This run uses the IHP SG13G2 PDK with a modified .lib file. The gates' delay, capacitance and power values were changed, so the results differ from those of the original IHP SG13G2. The other PDK files (.lef, .gds, wire RC) are unchanged.

### src/rtl/pkg_ascii_bcd.sv
// Shared types and character constants for the ASCII <-> BCD receive path.
// Imported by the byte classifier and the decimal number parser.
package pkg_ascii_bcd;

   typedef enum logic [1:0] {
      IDLE    = 2'd0,
      ACCUM   = 2'd1,
      DISCARD = 2'd2,
      HOLD    = 2'd3
   } parser_state_t;

   localparam logic [7:0] ASCII_0  = 8'h30;
   localparam logic [7:0] ASCII_9  = 8'h39;
   localparam logic [7:0] ASCII_CR = 8'h0D;
   localparam logic [7:0] ASCII_LF = 8'h0A;

   typedef logic [3:0] bcd_digit_t;

endpackage

### src/rtl/module_ascii_classify.sv
// Combinational ASCII byte classifier: decimal digit, line terminator, or other.
// Kept separate so other RX command parsers can share it.
module module_ascii_classify
   import pkg_ascii_bcd::*;
#(
   parameter logic [7:0] TERM_A = ASCII_CR,
   parameter logic [7:0] TERM_B = ASCII_LF
) (
   input  logic [7:0] rx_data,
   output logic       is_digit,
   output logic       is_term,
   output logic [3:0] digit_val
);

   assign is_digit  = (rx_data >= ASCII_0) && (rx_data <= ASCII_9);
   assign is_term   = (rx_data == TERM_A) || (rx_data == TERM_B);
   assign digit_val = rx_data[3:0];

endmodule

### src/rtl/module_ascii2bcd_parser.sv
// Parses CR/LF-terminated decimal numbers (up to MAX_DIGITS digits) from an
// ASCII byte stream into right-aligned BCD digits behind a valid/ready handshake.
module module_ascii2bcd_parser
   import pkg_ascii_bcd::*;
#(
   parameter logic [7:0] TERM_A     = 8'h0D,
   parameter logic [7:0] TERM_B     = 8'h0A,
   parameter int         MAX_DIGITS = 3
) (
   input  logic       clk,
   input  logic       rst_n,
   input  logic [7:0] rx_data,
   input  logic       rx_valid,
   output logic       rx_ready,
   output logic [3:0] bcd_centenas,
   output logic [3:0] bcd_decenas,
   output logic [3:0] bcd_unidades,
   output logic       num_valid,
   input  logic       num_ready,
   output logic       err
);

   localparam logic [1:0] MAX_CNT = 2'(MAX_DIGITS);

   parser_state_t state_q, state_d;
   bcd_digit_t    cent_q, cent_d;
   bcd_digit_t    dec_q, dec_d;
   bcd_digit_t    uni_q, uni_d;
   logic [1:0]    count_q, count_d;
   logic          err_q, err_d;

   logic          is_digit;
   logic          is_term;
   logic [3:0]    digit_val;
   logic          rx_fire;

   module_ascii_classify #(
      .TERM_A (TERM_A),
      .TERM_B (TERM_B)
   ) u_classify (
      .rx_data   (rx_data),
      .is_digit  (is_digit),
      .is_term   (is_term),
      .digit_val (digit_val)
   );

   // Handshake outputs decode from registered state only, so neither rx_valid
   // nor num_ready has a combinational path to rx_ready.
   assign rx_ready     = (state_q != HOLD);
   assign num_valid    = (state_q == HOLD);
   assign rx_fire      = rx_valid && rx_ready;
   assign bcd_centenas = cent_q;
   assign bcd_decenas  = dec_q;
   assign bcd_unidades = uni_q;
   assign err          = err_q;

   always_comb begin
      state_d = state_q;
      cent_d  = cent_q;
      dec_d   = dec_q;
      uni_d   = uni_q;
      count_d = count_q;
      err_d   = 1'b0;
      case (state_q)
         IDLE, ACCUM: begin
            if (rx_fire) begin
               if (is_digit) begin
                  if (count_q < MAX_CNT) begin
                     cent_d  = dec_q;
                     dec_d   = uni_q;
                     uni_d   = digit_val;
                     count_d = count_q + 2'd1;
                     state_d = ACCUM;
                  end else begin
                     err_d   = 1'b1;
                     state_d = DISCARD;
                  end
               end else if (is_term) begin
                  // An empty line (or the LF of a CRLF pair) is silently absorbed.
                  if (count_q != 2'd0) begin
                     state_d = HOLD;
                  end
               end else begin
                  err_d   = 1'b1;
                  state_d = DISCARD;
               end
            end
         end
         DISCARD: begin
            if (rx_fire && is_term) begin
               cent_d  = '0;
               dec_d   = '0;
               uni_d   = '0;
               count_d = '0;
               state_d = IDLE;
            end
         end
         HOLD: begin
            if (num_ready) begin
               cent_d  = '0;
               dec_d   = '0;
               uni_d   = '0;
               count_d = '0;
               state_d = IDLE;
            end
         end
         default: begin
            state_d = IDLE;
         end
      endcase
   end

   always_ff @(posedge clk or negedge rst_n) begin
      if (!rst_n) begin
         state_q <= IDLE;
         cent_q  <= '0;
         dec_q   <= '0;
         uni_q   <= '0;
         count_q <= '0;
         err_q   <= 1'b0;
      end else begin
         state_q <= state_d;
         cent_q  <= cent_d;
         dec_q   <= dec_d;
         uni_q   <= uni_d;
         count_q <= count_d;
         err_q   <= err_d;
      end
   end

endmodule

### config.mk
export PLATFORM = ihp-sg13g2
export DESIGN_NAME = module_ascii2bcd_parser
export DESIGN_NICKNAME = d
export VERILOG_FILES = /design/src/rtl/pkg_ascii_bcd.sv /design/src/rtl/module_ascii_classify.sv /design/src/rtl/module_ascii2bcd_parser.sv
export SDC_FILE = /design/constraint.sdc
export NUM_CORES = 1
export LEC_CHECK = 0
export ABC_AREA = 1
export BUFFER_PORTS_ARGS = -buffer_cell sg13g2_buf_2
export CORE_AREA = 18 18 81 84
export DETAILED_ROUTE_END_ITERATION = 16
export DIE_AREA = 0 0 99 102
export LIB_FILES = /design/modified/sg13g2_stdcell_typ_1p20V_25C.lib
export PLACE_DENSITY = 0.73
export SKIP_LAST_GASP = 1
export SLEW_MARGIN = 20
export SYNTH_ARGS = -nofsm -noshare
export SYNTH_HDL_FRONTEND = slang
export SYNTH_HIERARCHICAL = 1
export SYNTH_SLANG_ARGS = --single-unit
### constraint.sdc
create_clock -name clk -period 1 [get_ports clk]
set_input_delay 0.1 -clock clk [delete_from_list [all_inputs] [get_ports clk]]
set_output_delay 0.1 -clock clk [all_outputs]
set_load 0.02 [all_outputs]
### ihp-sg13g2_excerpts/config.mk
# From ihp-sg13g2/config.mk (excerpt)
# The design's config.mk overrides what is set with ?=.
export DONT_USE_CELLS += \
sg13g2_lgcp_1 \
sg13g2_sighold \
sg13g2_slgcp_1 \
sg13g2_dfrbp_2
export IO_PLACER_V ?= Metal2
export IO_PLACER_H ?= Metal3
export CORE_MARGIN ?= 17.5
export PLACE_DENSITY ?= 0.65
export MIN_ROUTING_LAYER    ?= Metal2
export MAX_ROUTING_LAYER    ?= Metal5
### ihp-sg13g2_excerpts/tech.lef
# From ihp-sg13g2/lef/sg13g2_tech.lef (excerpt)
LAYER Metal2
  TYPE ROUTING ;
  DIRECTION VERTICAL ;
  PITCH 0.48 ;
  WIDTH 0.20 ;
END Metal2
LAYER Metal3
  TYPE ROUTING ;
  DIRECTION HORIZONTAL ;
  PITCH 0.42 ;
  WIDTH 0.20 ;
END Metal3
LAYER Metal4
  TYPE ROUTING ;
  DIRECTION VERTICAL ;
  PITCH 0.48 ;
  WIDTH 0.20 ;
END Metal4
LAYER Metal5
  TYPE ROUTING ;
  DIRECTION HORIZONTAL ;
  PITCH 0.42 ;
  WIDTH 0.20 ;
END Metal5
# From ihp-sg13g2/lef/sg13g2_stdcell.lef (excerpt)
SITE CoreSite
  CLASS CORE ;
  SIZE 0.48 BY 3.78 ;
END CoreSite
### ihp-sg13g2_excerpts/setRC.tcl
# From ihp-sg13g2/setRC.tcl (excerpt)
# kohm/um and pF/um, for estimates until the routed wires are extracted.
set_layer_rc -layer Metal2 -resistance 2.53519E-03 -capacitance 1.69121E-04
set_layer_rc -layer Metal3 -resistance 1.54329E-03 -capacitance 1.82832E-04
set_layer_rc -layer Metal4 -resistance 6.31424E-04 -capacitance 1.66454E-04
set_layer_rc -layer Metal5 -resistance 6.84051E-04 -capacitance 8.57431E-05
set_wire_rc -signal -resistance 2.07259E-03 -capacitance 1.73072E-04
set_wire_rc -clock -resistance 2.48603E-03 -capacitance 1.44812E-04
### ihp-sg13g2_excerpts/modified/cells.lib
/* modified .lib (not the original values) */
/* An excerpt, not the whole library; the values are the modified ones that the flow read. Cells:
   for some kinds of gate, the type with the most total area after synthesis of run 1. It also
   covers part of the worst setup path after layout of run 1. Delay tables are given for some arcs
   of that path, cut to the rows and columns near its slews and loads. Further tables are examples,
   with their first few index points only. Other cells, attributes and tables are omitted. */
/* /design/modified/sg13g2_stdcell_typ_1p20V_25C.lib (modified) */
library (sg13g2_stdcell_typ_1p20V_25C) {
  delay_model : table_lookup;
  capacitive_load_unit (1,pf);
  leakage_power_unit : "1pW";
  time_unit : "1ns";
  voltage_unit : "1V";
  input_threshold_pct_fall : 50;
  input_threshold_pct_rise : 50;
  nom_voltage : 1.2;
  output_threshold_pct_fall : 50;
  output_threshold_pct_rise : 50;
  slew_lower_threshold_pct_fall : 20;
  slew_lower_threshold_pct_rise : 20;
  slew_upper_threshold_pct_fall : 80;
  slew_upper_threshold_pct_rise : 80;
  power_lut_template (POWER_7x7ds1) {
    variable_1 : input_transition_time;
    variable_2 : total_output_net_capacitance;
  }
  lu_table_template (TIMING_DELAY_7x7ds1) {
    variable_1 : input_net_transition;
    variable_2 : total_output_net_capacitance;
  }
  power_lut_template (passive_POWER_7x1ds1) {
    variable_1 : input_transition_time;
  }
  cell (sg13g2_buf_1) {
    area : 7.2576;
    pin (X) {
      direction : "output";
      function : "A";
      timing () {
        related_pin : "A";
        timing_sense : positive_unate;
        timing_type : combinational;
        cell_rise (TIMING_DELAY_7x7ds1) {
          index_1 ("0.0186, 0.0966");
          index_2 ("0.0234, 0.039");
          values ( \
            "0.0830268, 0.114402", \
            "0.107444, 0.13887" \
          );
        }
      }
    }
    pin (A) {
      direction : "input";
      capacitance : 0.00203705;
    }
  }
  cell (sg13g2_buf_8) {
    area : 23.5872;
    cell_leakage_power : 574.933;
    pin (X) {
      direction : "output";
      function : "A";
    }
    pin (A) {
      direction : "input";
      capacitance : 0.0077092;
    }
  }
  cell (sg13g2_dfrbpq_1) {
    area : 48.9888;
    cell_leakage_power : 484.99;
    pin (Q) {
      direction : "output";
      function : "IQ";
      timing () {
        related_pin : "CLK";
        timing_sense : non_unate;
        timing_type : rising_edge;
        cell_fall (TIMING_DELAY_7x7ds1) {
          index_1 ("0.0186, 0.0966");
          index_2 ("0.001, 0.0234, 0.039");
          values ( \
            "0.129599, 0.175659, 0.204734", \
            "0.161191, 0.207357, 0.236547" \
          );
        }
      }
    }
    pin (CLK) {
      direction : "input";
      capacitance : 0.00282507;
      internal_power () {
        rise_power (passive_POWER_7x1ds1) {
          index_1 ("0.0186, 0.0966, 0.174");
          values ( \
            "0.0152446, 0.0147115, 0.0147479" \
          );
        }
      }
    }
    pin (D) {
      direction : "input";
      capacitance : 0.00144801;
    }
    pin (RESET_B) {
      direction : "input";
      capacitance : 0.00518839;
    }
    ff (IQ,IQN) {
      clear : "RESET_B'";
      clocked_on : "CLK";
      next_state : "D";
    }
  }
  cell (sg13g2_inv_1) {
    area : 5.4432;
    cell_leakage_power : 55.4428;
    pin (Y) {
      direction : "output";
      function : "!(A)";
      timing () {
        related_pin : "A";
        timing_sense : negative_unate;
        timing_type : combinational;
        cell_rise (TIMING_DELAY_7x7ds1) {
          index_1 ("0.0186, 0.0966, 0.174");
          index_2 ("0.001, 0.0234");
          values ( \
            "0.0164518, 0.0679175", \
            "0.0318667, 0.101903", \
            "0.0395674, 0.128824" \
          );
        }
      }
      internal_power () {
        related_pin : "A";
        rise_power (POWER_7x7ds1) {
          index_1 ("0.0186, 0.0966, 0.174");
          index_2 ("0.001, 0.0234");
          values ( \
            "0.00285454, 0.00367076", \
            "0.00285369, 0.0032164", \
            "0.00319863, 0.00311168" \
          );
        }
      }
    }
    pin (A) {
      direction : "input";
      capacitance : 0.00209324;
    }
  }
  cell (sg13g2_inv_2) {
    area : 7.2576;
    pin (Y) {
      direction : "output";
      function : "!(A)";
      timing () {
        related_pin : "A";
        timing_sense : negative_unate;
        timing_type : combinational;
        cell_rise (TIMING_DELAY_7x7ds1) {
          index_1 ("0.0186, 0.0966");
          index_2 ("0.001, 0.0468, 0.078");
          values ( \
            "0.0143054, 0.0674417, 0.102039", \
            "0.0269308, 0.101373, 0.137358" \
          );
        }
      }
    }
    pin (A) {
      direction : "input";
      capacitance : 0.00414266;
    }
  }
  cell (sg13g2_nand2_2) {
    area : 10.8864;
    cell_leakage_power : 149.353;
    pin (Y) {
      direction : "output";
      function : "!(A*B)";
      timing () {
        related_pin : "B";
        timing_sense : negative_unate;
        timing_type : combinational;
        cell_rise (TIMING_DELAY_7x7ds1) {
          index_1 ("0.0186, 0.0966");
          index_2 ("0.001, 0.0468");
          values ( \
            "0.0120602, 0.0442591", \
            "0.0238986, 0.065417" \
          );
        }
      }
      internal_power () {
        related_pin : "B";
        rise_power (POWER_7x7ds1) {
          index_1 ("0.0186, 0.0966, 0.174");
          index_2 ("0.001, 0.0468");
          values ( \
            "0.0075217, 0.00817187", \
            "0.00697282, 0.00763651", \
            "0.00749612, 0.00748916" \
          );
        }
      }
    }
    pin (A) {
      direction : "input";
      capacitance : 0.00581528;
    }
    pin (B) {
      direction : "input";
      capacitance : 0.00594166;
    }
  }
  cell (sg13g2_nand3_1) {
    area : 9.072;
    pin (Y) {
      direction : "output";
      function : "!(A*B*C)";
      timing () {
        related_pin : "C";
        timing_sense : negative_unate;
        timing_type : combinational;
        cell_fall (TIMING_DELAY_7x7ds1) {
          index_1 ("0.0186, 0.0966");
          index_2 ("0.001, 0.0234, 0.039");
          values ( \
            "0.028004, 0.0943314, 0.139867", \
            "0.0406175, 0.109644, 0.155424" \
          );
        }
      }
    }
    pin (A) {
      direction : "input";
      capacitance : 0.00299496;
    }
    pin (B) {
      direction : "input";
      capacitance : 0.00312987;
    }
    pin (C) {
      direction : "input";
      capacitance : 0.00309834;
    }
  }
  cell (sg13g2_nor2_2) {
    area : 10.8864;
    cell_leakage_power : 245.474;
    pin (Y) {
      direction : "output";
      function : "!(A+B)";
      timing () {
        related_pin : "A";
        timing_sense : negative_unate;
        timing_type : combinational;
        cell_rise (TIMING_DELAY_7x7ds1) {
          index_1 ("0.0186, 0.0966");
          index_2 ("0.001, 0.0234");
          values ( \
            "0.0326975, 0.0881485", \
            "0.0520643, 0.113625" \
          );
        }
      }
    }
    pin (A) {
      direction : "input";
      capacitance : 0.00620955;
    }
    pin (B) {
      direction : "input";
      capacitance : 0.00599662;
    }
  }
}
Results with the modified .lib:
# --- Word level (Yosys, flattened, before mapping) ---
# Index checks and enable logic that the tools add are counted.
totals:
  memories: 0
  mem_bits_rw: 0
  latchBits: 0
  rom_bits: 0
  output_inout_bits: 15
  inputBits: 12
  regBits: 17
op_classes:
  shifts: 0
  n_mux: 31
  n_bitwise: 0
  div: 0
  addsub: 1
  mul: 0
  reduce_logical: 9
  order_cmp: 3
  n_eq_ne: 12
ops:
  columns: ["cell", "n"]
  rows:
  - ["$mux W4", 11]
  - ["$pmux W4 S3", 3]
  - ["$mux W2", 10]
  - ["$eq A8 B4 Y1 const B", 2]
  - ["$pmux W2 S3", 2]
  - ["$ne A2 B2 Y1 const B", 5]
  - ["$ge A8 B6 Y1 const B", 1]
  - ["$le A8 B6 Y1 const B", 1]
  - ["$mux W1", 5]
  - ["$reduce_and A5 Y1", 1]
  - ["$eq A2 B2 Y1 const B", 2]
  - ["$ne A4 B4 Y1 const B", 1]
  - ["$reduce_and A4 Y1", 1]
  - ["$logic_and A1 B1 Y1", 3]
  - ["$add A2 B1 Y2 const B", 1]
  - ["$eq A2 B1 Y1 const B", 1]
  - ["$logic_not A2 Y1", 1]
  - ["$lt A2 B2 Y1 const B", 1]
  - ["$ne A2 B1 Y1 const B", 1]
  - ["$reduce_bool A2 Y1", 1]
  - ["$reduce_or A2 Y1", 1]
  - ["$logic_or A1 B1 Y1", 1]

# --- Depth between registers and ports, before layout ---
# Gate-level depths: netlist of run 1.
depth:
  ltp_word: 6
  mapped_depth: 14
  depth_no_buf: 13

# --- Cells and area by module ---
# Netlist of run 1, hierarchy kept.
by_module_without_submodules:
  columns: ["module", "cells_each", "n_inst", "seq_area_each_um2", "area_per_inst_um2"]
  rows:
  - ["module_ascii2bcd_parser", 121, 1, 832.8, 1723.7]
  - ["module_ascii_classify", 18, 1, 0.0, 157.9]

# --- Least setup slack after synthesis of run 1 ---
# Ideal clock, no wire load.
synth_timing:
  path_kind: "input -> register"
  startpoint: "input rx_data[1]"
  endpoint: "register dec_q[0] (netlist: bcd_decenas[0])"
  setup_slack_ns: 0.438
  setup_time_ns: 0.095
  arrival_time_ns: 0.467
  stages: 13
  path_cell_list: "nand2b_2 > nand2_2 > inv_2 > nand2_2 > nor2_2 > inv_1 > nand2_1 > nand3_1 > nand2_2 > nand2_2 > buf_8 > nand2_2 > nand2_2"
synth_via:
  elab_chain_cells: 5
  word_cells_on_any_way: 10
synth_rtl:
  columns: ["item", "line", "text"]
  rows:
  - ["start: declaration", "module_ascii2bcd_parser.sv:12", "input logic [7:0] rx_data,"]
  - ["$eq A8 B4 Y1", "module_ascii_classify.sv:16", "assign is_term = (rx_data == TERM_A) || (rx_data == TERM_B);"]
  - ["$logic_or A1 B1 Y1 *", "module_ascii_classify.sv:16", null]
  - ["via is_term", "module_ascii2bcd_parser.sv:33", "logic is_term;"]
  - ["$logic_and A1 B1 Y1 *", "module_ascii2bcd_parser.sv:90", "if (rx_fire && is_term) begin"]
  - ["$ne A2 B2 Y1 (no source line) *", null, null]
  - ["$reduce_and A5 Y1 (no source line) *", null, null]
  - ["end signal: assignment", "module_ascii2bcd_parser.sv:117", "dec_q <= '0;"]
  - ["end signal: assignment", "module_ascii2bcd_parser.sv:124", "dec_q <= dec_d;"]
  - ["end: declaration", "module_ascii2bcd_parser.sv:27", "bcd_digit_t dec_q, dec_d;"]
# Mark *: on every way through the listed nets, which the timed path passes. The rest lies on a longest branch.
# A chain may end at the register's enable or synchronous reset.

# --- Worst setup path after layout of run 1 ---
layout_timing:
  startpoint: "register state_q[1]"
  endpoint: "register cent_q[0] (netlist: bcd_centenas[0])"
layout_via:
  elab_chain_cells: 5
  word_cells_on_any_way: 15
layout_rtl:
  columns: ["item", "line", "text"]
  rows:
  - ["start: declaration", "module_ascii2bcd_parser.sv:25", "parser_state_t state_q, state_d;"]
  - ["start signal: assignment", "module_ascii2bcd_parser.sv:122", "state_q <= state_d;"]
  - ["$ne A2 B2 Y1", "module_ascii2bcd_parser.sv:49", "assign rx_ready = (state_q != HOLD);"]
  - ["$logic_and A1 B1 Y1", "module_ascii2bcd_parser.sv:51", "assign rx_fire = rx_valid && rx_ready;"]
  - ["$logic_and A1 B1 Y1", "module_ascii2bcd_parser.sv:90", null]
  - ["$ne A2 B2 Y1 (no source line)", null, null]
  - ["$reduce_and A5 Y1 (no source line)", null, null]
  - ["end signal: assignment", "module_ascii2bcd_parser.sv:123", "cent_q <= cent_d;"]
  - ["end: declaration", "module_ascii2bcd_parser.sv:26", "bcd_digit_t cent_q, cent_d;"]
# Parallel ways exist; a longest one is shown, timed or not.

# --- Use of the excerpt's cells after synthesis of run 1 ---
synth_cells_by_type:
  columns: ["cell", "n", "total_area_um2"]
  rows:
  - ["dfrbpq_1", 17, 832.8]
  - ["nand2_2", 27, 293.9]
  - ["nand3_1", 19, 172.4]
  - ["inv_1", 21, 114.3]
  - ["buf_8", 2, 47.2]
  - ["buf_1", 4, 29.0]
  - ["inv_2", 3, 21.8]
  - ["nor2_2", 2, 21.8]
  - ["types not in the excerpt (8)", 44, 348.4]
  - ["total", 139, 1881.5]

# --- Cell delays on the worst setup path of the routed design of run 1 ---
# With extracted wires. A load is pins plus wire; the timer also models wire resistance, so a delay can differ from the table's value at that load.
layout_launch:
  path_kind: "register -> register"
  launch_clock_arrival_ns: 0.1254
layout_arcs:
  columns: ["cell", "pins", "edge_in_out", "wire_delay_in_ns", "input_slew_ns", "output_load_pF", "arc_delay_ns"]
  rows:
  - ["dfrbpq_1", "CLK -> Q", "rise -> fall", 0.0000, 0.0396, 0.0272, 0.1911]
  - ["inv_2", "A -> Y", "fall -> rise", 0.0004, 0.0750, 0.0097, 0.0364]
  - ["buf_1", "A -> X", "rise -> rise", 0.0001, 0.0288, 0.0304, 0.1002]
  - ["buf_1", "A -> X", "rise -> rise", 0.0001, 0.0932, 0.0339, 0.1271]
  - ["nand2_1", "A -> Y", "rise -> fall", 0.0004, 0.1035, 0.0026, 0.0305]
  - ["inv_1", "A -> Y", "fall -> rise", 0.0000, 0.0210, 0.0040, 0.0238]
  - ["nand3_1", "C -> Y", "rise -> fall", 0.0000, 0.0192, 0.0070, 0.0458]
  - ["nand2_2", "B -> Y", "fall -> rise", 0.0001, 0.0446, 0.0035, 0.0179]
layout_capture:
  arrival_time_ns: 0.6993
  required_time_ns: 1.0330
  setup_slack_ns: 0.3336

Results with the modified .lib:
==> results of run 1 <==
-- final timing paths --
kind	to	slack, ns	cells past startpoint
max	bcd_centenas[0]	0.33	7
min	err	0.08	3
max reg2reg	bcd_centenas[0]	0.33	7
min reg2reg	bcd_centenas[1]	0.21	2
max in group asynchronous	bcd_decenas[2]	0.69	2
min in group asynchronous	bcd_unidades[0]	0.11	1
-- state kept, by name (all words and copies together), names as in the netlist --
signal,cells
count_q,2
state_q,2
err,1
bcd_unidades,4
bcd_decenas,4
bcd_centenas,4
-- cells by family after synthesis --
kind of cell | after synthesis
AND/OR/NAND/NOR | 89
buffers and inverters | 33
flip-flops | 17
-- critical path, delay by kind of cell (launching register included) --
family / cells / cell delay [ns]
buffers and inverters: 4 / 0.29
flip-flops: 1 / 0.19
AND/OR/NAND/NOR: 3 / 0.10
-- cells in the mapped netlist --
cell	count	area, µm²
buf_1	4	29.0
buf_2	2	18.1
buf_8	2	47.2
dfrbpq_1	17	833
inv_1	21	114
inv_2	3	21.8
inv_4	1	10.9
nand2_1	33	240
nand2_2	27	294
nand2b_1	3	27.2
nand2b_2	1	14.5
nand3_1	19	172
nand3b_1	1	12.7
nand4_1	1	10.9
nor2_1	2	14.5
nor2_2	2	21.8
-- power breakdown --
part           internal [µW]  switching, µW
clock                    342            159
combinational            607            523
sequential              1750            123
total                   2700            805
-- layout by cell type, fill, tap and decap left out, drive strengths merged --
cell type and instances:
nand3 19, nand2b 4, inv 25, nor2 4, buf 43, dfrbpq 17, nand4 1, nand2 60
nand3b 1
-- routing by layer --
layer   GRT usage [%]  wire [µm]  vias up
Metal1              -          -      492
Metal2           11.9       1720      364
Metal3           7.47       1340        6
Metal4              0         29        0
Metal5              0          0        -
-- final cells by class --
| class | instances | share of cell area [%] |
|---|---|---|
| Clock buffer | 8 | 4.08 |
| Sequential cell | 17 | 38.3 |
| Timing Repair Buffer | 35 | 13.8 |
| Multi-Input combinational cell | 89 | 37.1 |
| Inverter | 25 | 6.75 |
-- stage by stage --
| stage | util, % | std cells | instance area [µm²] | hold WS [ns] |
|---|---|---|---|---|
| floorplan | - | 139 | 1880 | 0.157 |
| CTS | 54.3 | 174 | 2180 | 0.0743 |
| global route | 54.3 | 174 | 2180 | 0.0658 |
| global placement | 52.1 | 166 | 2090 | 0.200 |
| detailed placement | 52.1 | 166 | 2090 | 0.203 |
| finish | 54.3 | 174 | 2180 | 0.0792 |
==> flow_summary.yaml, run 1 <==
outcome:
  status: "finished clean"
power_and_ir_drop:
  p_per_area_mw_per_mm2: 1610
  finalPower_uw: 3510
  vdd_drop_max_mv: 9.28
  power_leakage_uw: 0.150
routing:
  drt_wl_total_mm: 3.09
  avgViaCountPerCell: 4.95
  wl_per_cell_um: 17.8
  vias: 862
  drt_iter0_drc: 39
  drc: 0
  ant_nets: 0
  drt_pass1_iterations: 4
yosys:
  yosysWarnings: 4
  synth_mux_area_share_pct: 0
  synthCells: 139
  synthSimpleGateAreaFrac_pct: 42.9
  ys_types: 16
  seq_area_frac_synth_pct: 44.3
  synth_compound_area_share_pct: 0
  synth_comb_area_leader: "simple AND/OR/NAND/NOR gates"
  synth_nets: 151
  avgSynthCellArea_um2: 13.5
  netlist_area_mm2: 0.00188
  synth_xor_area_share_pct: 0
  ys_ff_latch: 17
worst_setup_path:
  cp_data_required_time_ns: 1.03
  crit_top_cell: "buf_1"
  worst_setup_path_start_kind: "flop"
  arrival_ns: 0.70
  r2r-start: "state_q[1]"
  crit_fanout: 8
  worstSetupPathType: "flop to flop"
  cpPeakStageDelay_ns: 0.19
  worst_setup_path_end_kind: "flop"
  crit_chain: "inv_2 > buf_1 > buf_1 > nand2_1 > inv_1 > nand3_1 > nand2_2"
  cpMaxStageDelayCell: "dfrbpq_1"
  startpoint: "state_q[1]"
global_routing:
  grt_max_degree: 9
  grt_pass1_wl_mm: 5.22
  overflow: 0
  grt_pass1_vias: 911
  track_usage_pct: 4.74
  antenna_found_initial: 0
sta:
  finalHoldViolCount: 0
  tightest_slew_ns: 0.165
  rsz0062_at_grt: "no"
  finalCritPeriodShare_pct: 66.6
  setup_viol: 0
  period_needed_ns: 0.666
  worst_slack_ns: 0.334
  slew_headroom_pct: 93.4
  max_freq_ghz: 1.50
  drv_fanout: 0
  slew_violations: 0
  clock_skew_ns: 0.00388
  fin_setup_tns_ns: 0
cells_and_area:
  nets: 185
  drive_gt1_share_pct: 39.1
  multi_input_area_um2: 807
  n_antenna_cell: 0
  area_delta_synth_final_pct: 15.7
  n_fill_cell: 239
  register_area_um2: 833
floorplan:
  die_h_um: 102
  die_x_um: 99
  num_tap_cells: 0
  start_util_pct: 46.9
  ios: 27
  dieArea_mm2: 0.0101
  rows: 17
  core-area_mm2: 0.00401
place:
  gp_congestion: 0.498
  dp_hpwl_mm: 2.52
  io_buffers: 26
  pre_cts_ws_ns: 0.249
clock_network:
  cts_buffer_depth: 2
  cts_tree: "done"
  clock-root-buffer: "buf_2"
  hold_buffers: 0
  ctsResizeCount: 0
  clock_sinks: 17
  worstSkewPairLatency_ns: 0.13
  numCtsBuffers: 5
  cts_setup_buffers: 0
  h-tree-depth: 2
  clk_pin_slew_ns: 0.04
job:
  drv_cap: 0
hold_path:
  min_path_type: "primary input to flop"
  min_from: "rx_valid"
Note: power is estimated with default switching activity, not from simulation.
==> run 2: changes to the inputs <==
==> constraint.sdc (replaced) <==
create_clock -name clk -period 0.8 [get_ports clk]
set_input_delay 0.08 -clock clk [delete_from_list [all_inputs] [get_ports clk]]
set_output_delay 0.08 -clock clk [all_outputs]
set_load 0.02 [all_outputs]
Results with the modified .lib:
==> flow_summary.yaml, run 2 (same netlist as run 1, synthesis figures left out) <==
clock_network:
  clock_sinks: 17
  ctsResizeCount: 0
  hold_buffers: 0
  h-tree-depth: 2
  clock-root-buffer: "buf_2"
  worstSkewPairLatency_ns: 0.13
  clk_pin_slew_ns: 0.04
  cts_setup_buffers: 0
  cts_buffer_depth: 2
  cts_tree: "done"
  numCtsBuffers: 5
floorplan:
  rows: 17
  start_util_pct: 46.9
  die_h_um: 102
  ios: 27
  num_tap_cells: 0
  dieArea_mm2: 0.0101
  die_x_um: 99
  core-area_mm2: 0.00401
global_routing:
  track_usage_pct: 4.83
  grt_pass1_wl_mm: 5.31
  grt_pass1_vias: 933
  antenna_found_initial: 0
  overflow: 0
  grt_max_degree: 9
worst_setup_path:
  rr_worst_depth: 7
  arrival_ns: 0.64
  cp_top_family: "flip-flops"
  cp_data_required_time_ns: 0.83
  worst_setup_path_start_kind: "flop"
  worstSetupPathType: "flop to flop"
  cpPeakStageDelay_ns: 0.20
  crit_fanout: 8
  crit_top_cell: "nand2_2"
  worst_setup_path_end_kind: "flop"
  cpMaxStageDelayCell: "dfrbpq_1"
  crit_cells: 7
  path_buf_inv: 2
  crit_chain: "nand2_2 > inv_4 > nand2_2 > nand2_2 > buf_1 > nand3_1 > nand2_1"
sta:
  fin_setup_tns_ns: 0
  clock_skew_ns: 0.00351
  finalHoldViolCount: 0
  setup_viol: 0
  finalHoldWorstSlack_ns: 0.0637
  period_needed_ns: 0.601
  finalCritPeriodShare_pct: 75.2
  rsz0062_at_grt: "no"
  slew_headroom_pct: 93.8
  max_freq_ghz: 1.66
  tightest_slew_ns: 0.155
  drv_fanout: 0
  slew_violations: 0
routing:
  drc: 0
  drt_pass1_iterations: 4
  vias: 870
  drt_wl_total_mm: 3.09
  drt_iter0_drc: 31
  ant_nets: 0
  wl_per_cell_um: 17.6
  avgViaCountPerCell: 4.97
cells_and_area:
  nets: 186
  area_delta_synth_final_pct: 16.2
  multi_input_area_um2: 807
  n_fill_cell: 251
  final_cell_mix: "nand2_1, buf_2, nand2_2, inv_1, nand3_1"
  final_cells: 175
  drive_gt1_share_pct: 39.4
  register_area_um2: 833
  n_antenna_cell: 0
  final_common_cell: "nand2_1"
place:
  gp_congestion: 0.499
  dp_hpwl_mm: 2.51
  dp_cells: 167
  io_buffers: 26
hold_path:
  worstHoldPathCells: 3
  min_path_type: "primary input to flop"
power_and_ir_drop:
  p_per_area_mw_per_mm2: 2010
  vdd_drop_max_mv: 23.8
  power_leakage_uw: 0.146
outcome:
  status: "finished clean"
job:
  drv_cap: 0
run 2: worst reg2reg max path: stages (launching register included):
cell      delay (ns)
dfrbpq_1        0.20
nand2_2         0.05
inv_4           0.02
nand2_2         0.02
nand2_2         0.03
buf_1           0.11
nand3_1         0.05
nand2_1         0.02
run 2: area by class of cell:
class / instances / area share, %
Multi-Input combinational cell: 89 / 36.9
Timing Repair Buffer: 36 / 14.2
Inverter: 25 / 6.72
Clock buffer: 8 / 4.07
Sequential cell: 17 / 38.1
run 2: report_power, final:
group	switching, µW	internal [µW]
clock	193	427
sequential	165	2190
combinational	654	771
total	1010	3390
run 2: per-layer routing:
layer / GRT usage (%) / wire length [µm] / vias to the layer above
Metal1: - / - / 495
Metal2: 12.7 / 1720 / 361
Metal3: 7.17 / 1300 / 14
Metal4: 0 / 66 / 0
Metal5: 0 / 0 / -
run 2: through the flow:
step                      utilization, %  area (µm²)  setup slack, ns  power [µW]
after floorplan                        -        1880            0.254        3410
after global placement              52.3        2100            0.151        3790
after detailed placement            52.3        2100            0.135        3820
after CTS                           54.5        2190            0.191        4430
after global routing                54.5        2190            0.130        4620
final                               54.5        2190            0.199        4400
run 2: worst paths after layout:
| check | slack, ns | startpoint | end |
|---|---|---|---|
| worst min register to register | 0.21 | bcd_centenas[2] | bcd_centenas[2] |
| worst max-delay path | 0.20 | state_q[1] | bcd_unidades[1] |
| worst max register to register | 0.20 | state_q[1] | bcd_unidades[1] |
| max in group asynchronous | 0.52 | rst_n | state_q[0] |
| worst min-delay path | 0.06 | rx_valid | err |
| min in group asynchronous | 0.09 | rst_n | bcd_unidades[0] |
==> run 3: changes to the inputs <==
--- a/config.mk
+++ b/config.mk
@@ -5,13 +5,12 @@
 export SDC_FILE = /design/constraint.sdc
 export NUM_CORES = 1
 export LEC_CHECK = 0
-export ABC_AREA = 1
+export ABC_AREA = 0
 export BUFFER_PORTS_ARGS = -buffer_cell sg13g2_buf_2
 export CORE_AREA = 18 18 81 84
 export DETAILED_ROUTE_END_ITERATION = 16
 export DIE_AREA = 0 0 99 102
 export LIB_FILES = /design/modified/sg13g2_stdcell_typ_1p20V_25C.lib
-export PLACE_DENSITY = 0.73
 export SKIP_LAST_GASP = 1
 export SLEW_MARGIN = 20
 export SYNTH_ARGS = -nofsm -noshare
Results with the modified .lib:
==> flow_summary.yaml, run 3 <==
floorplan:
  die_h_um: 102
  start_util_pct: 38.0
  die_x_um: 99
  num_tap_cells: 0
  rows: 17
  core-area_mm2: 0.00401
  ios: 27
  dieArea_mm2: 0.0101
sta:
  slew_headroom_pct: 93.4
  slew_violations: 0
  clock_skew_ns: 0.00152
  finalCritPeriodShare_pct: 88.3
  period_needed_ns: 0.706
  drv_fanout: 0
  setup_viol: 0
  tightest_slew_ns: 0.166
  finalHoldViolCount: 0
  fin_setup_tns_ns: 0
  rsz0062_at_grt: "no"
  finalHoldWorstSlack_ns: 0.0749
  max_freq_ghz: 1.42
hold_path:
  min_to: "bcd_unidades[3]"
  min_path_type: "primary input to flop"
  worstHoldPathCells: 3
  min_from: "rx_data[3]"
yosys:
  avgSynthCellArea_um2: 15.9
  synth.area.top_cells: "dfrbpq_1, o21ai_1, nand2_1"
  ys_types: 23
  ys_ff_latch: 17
  synth_nets: 108
  seq_area_frac_synth_pct: 54.6
  yosysTopAreaCell: "dfrbpq_1"
  synthTopCellsByCount: "dfrbpq_1, o21ai_1, nand2_1, inv_1, buf_1"
  yosysMostFrequentCell: "dfrbpq_1"
  yosysWarnings: 4
  synthCells: 96
  netlist_area_mm2: 0.00152
  synth_ff_type: "dfrbpq_1"
  yosys.area.top_type_share_pct: 54.6
power_and_ir_drop:
  clkPwrFrac_pct: 20.3
  comb_power_share_pct: 16.4
  switchingPower_uw: 476
  power_leakage_uw: 0.170
  p_seq_share_pct: 63.2
  swShare_pct: 15.7
  p_per_area_mw_per_mm2: 1590
  internal_power_uw: 2550
  vdd_drop_max_mv: 5.10
place:
  io_buffers: 26
  dp_hpwl_mm: 2.14
  gp_congestion: 0.534
global_routing:
  grt_pass1_wl_mm: 4.49
  track_usage_pct: 4.18
  overflow: 0
  grt_pass1_vias: 765
  grt_max_degree: 9
  antenna_found_initial: 0
cells_and_area:
  final_common_cell: "buf_2"
  n_fill_cell: 254
  drive_gt1_share_pct: 30.1
  nets: 147
  n_antenna_cell: 0
  area_delta_synth_final_pct: 25.1
  final_cell_mix: "buf_2, dfrbpq_1, o21ai_1, nand2_1, inv_1"
worst_setup_path:
  cp_top_family: "flip-flops"
  cp_data_required_time_ns: 0.83
  r2r-start: "state_q[1]"
  crit_chain: "inv_2 > o21ai_1 > buf_1 > and2_1 > mux2_1"
  arrival_ns: 0.74
  worst_setup_path_end_kind: "flop"
  rr_worst_depth: 5
  worstSetupPathType: "flop to flop"
  cpMaxStageDelayCell: "dfrbpq_1"
  path_buf_inv: 2
  r2r_slack_ns: 0.09
  cpPeakStageDelay_ns: 0.22
  worst_setup_path_start_kind: "flop"
  r2r-end: "state_q[1]"
  crit_fanout: 7
clock_network:
  worstSkewPairLatency_ns: 0.13
  clock_sinks: 17
  ctsResizeCount: 0
  cts_buffer_depth: 2
  cts_tree: "done"
  clock-root-buffer: "buf_2"
  hold_buffers: 0
  h-tree-depth: 2
  clk_pin_slew_ns: 0.04
  numCtsBuffers: 5
  cts_setup_buffers: 0
outcome:
  status: "finished clean"
routing:
  drc: 0
  ant_nets: 0
  drt_iter0_drc: 18
  avgViaCountPerCell: 5.26
  vias: 716
  drt_pass1_iterations: 4
  wl_per_cell_um: 20.1
  drt_wl_total_mm: 2.73
job:
  drv_cap: 0
run 3: cell types whose count changed after synthesis, moves of 2 or more:
cell / change
nor2b_1: +3
buf_2: -2
nand2_1: -18
nand3_1: -18
buf_1: +2
and2_1: +2
inv_2: -2
nand2_2: -27
o21ai_1: +16
a21oi_1: +3
a21o_1: +2
nor2_2: -2
and4_1: +2
inv_1: -7
run 3: how the worst max path moves through the flow:
stage	from	endpoint	slack, ns	cells after the start
global route	rx_data[2]	bcd_unidades[3]	0.03	9
global placement	rx_data[2]	bcd_unidades[3]	-0.009	9
detailed placement	rx_data[2]	bcd_unidades[3]	-0.03	9
CTS	state_q[1]	state_q[1]	0.10	5
floorplan	rx_data[2]	bcd_decenas[0]	0.05	8
finish	state_q[1]	state_q[1]	0.09	5
run 3: cell type report:
class / count / area [µm²] / area share [%]
flip-flops and latches: 17 / 833 / 43.7
multi-input cells: 57 / 552 / 28.9
repair buffers: 39 / 350 / 18.4
clock buffers: 8 / 88.9 / 4.66
inverters: 15 / 83.5 / 4.38
run 3: tightest hold or removal path: cells and delay by family:
family | cells | cell delay, ns
buffers and inverters | 1 | 0.05
AO/OA/AOI/OAI | 1 | 0.03
AND/OR/NAND/NOR | 1 | 0.02
run 3: power by group through the flow:
stage	Clock, µW	Combinational (µW)	Sequential (µW)
2_1_floorplan	0	289	1940
3_3_place_gp	0	491	1930
3_5_place_dp	0	503	1920
4_1_cts	630	503	1910
5_1_grt	665	546	1930
6_report	617	497	1920
run 3: metrics by stage:
| step | instances | instance area [µm²] | setup slack [ns] | total power, µW | utilization (%) |
|---|---|---|---|---|---|
| after floorplan | 96 | 1520 | 0.0484 | 2230 | - |
| after global placement | 128 | 1810 | -0.00936 | 2420 | 45.1 |
| after detailed placement | 128 | 1810 | -0.0330 | 2430 | 45.1 |
| after CTS | 136 | 1900 | 0.101 | 3040 | 47.3 |
| after global routing | 136 | 1910 | 0.0304 | 3140 | 47.6 |
| final | 136 | 1910 | 0.0936 | 3030 | 47.6 |
run 3: per-layer routing:
layer	vias to the layer above	GRT usage, %	wire length (µm)
Metal1	399	-	-
Metal2	313	10.3	1510
Metal3	4	6.76	1220
Metal4	0	0	6
Metal5	-	0	0
run 3: kinds of logic after synthesis:
logic type | after synthesis | synth area share, %
flops | 17 | 54.6
compound gates | 24 | 15.6
mux | 1 | 1.19
simple gates | 32 | 18.7
buf+inv | 22 | 9.88
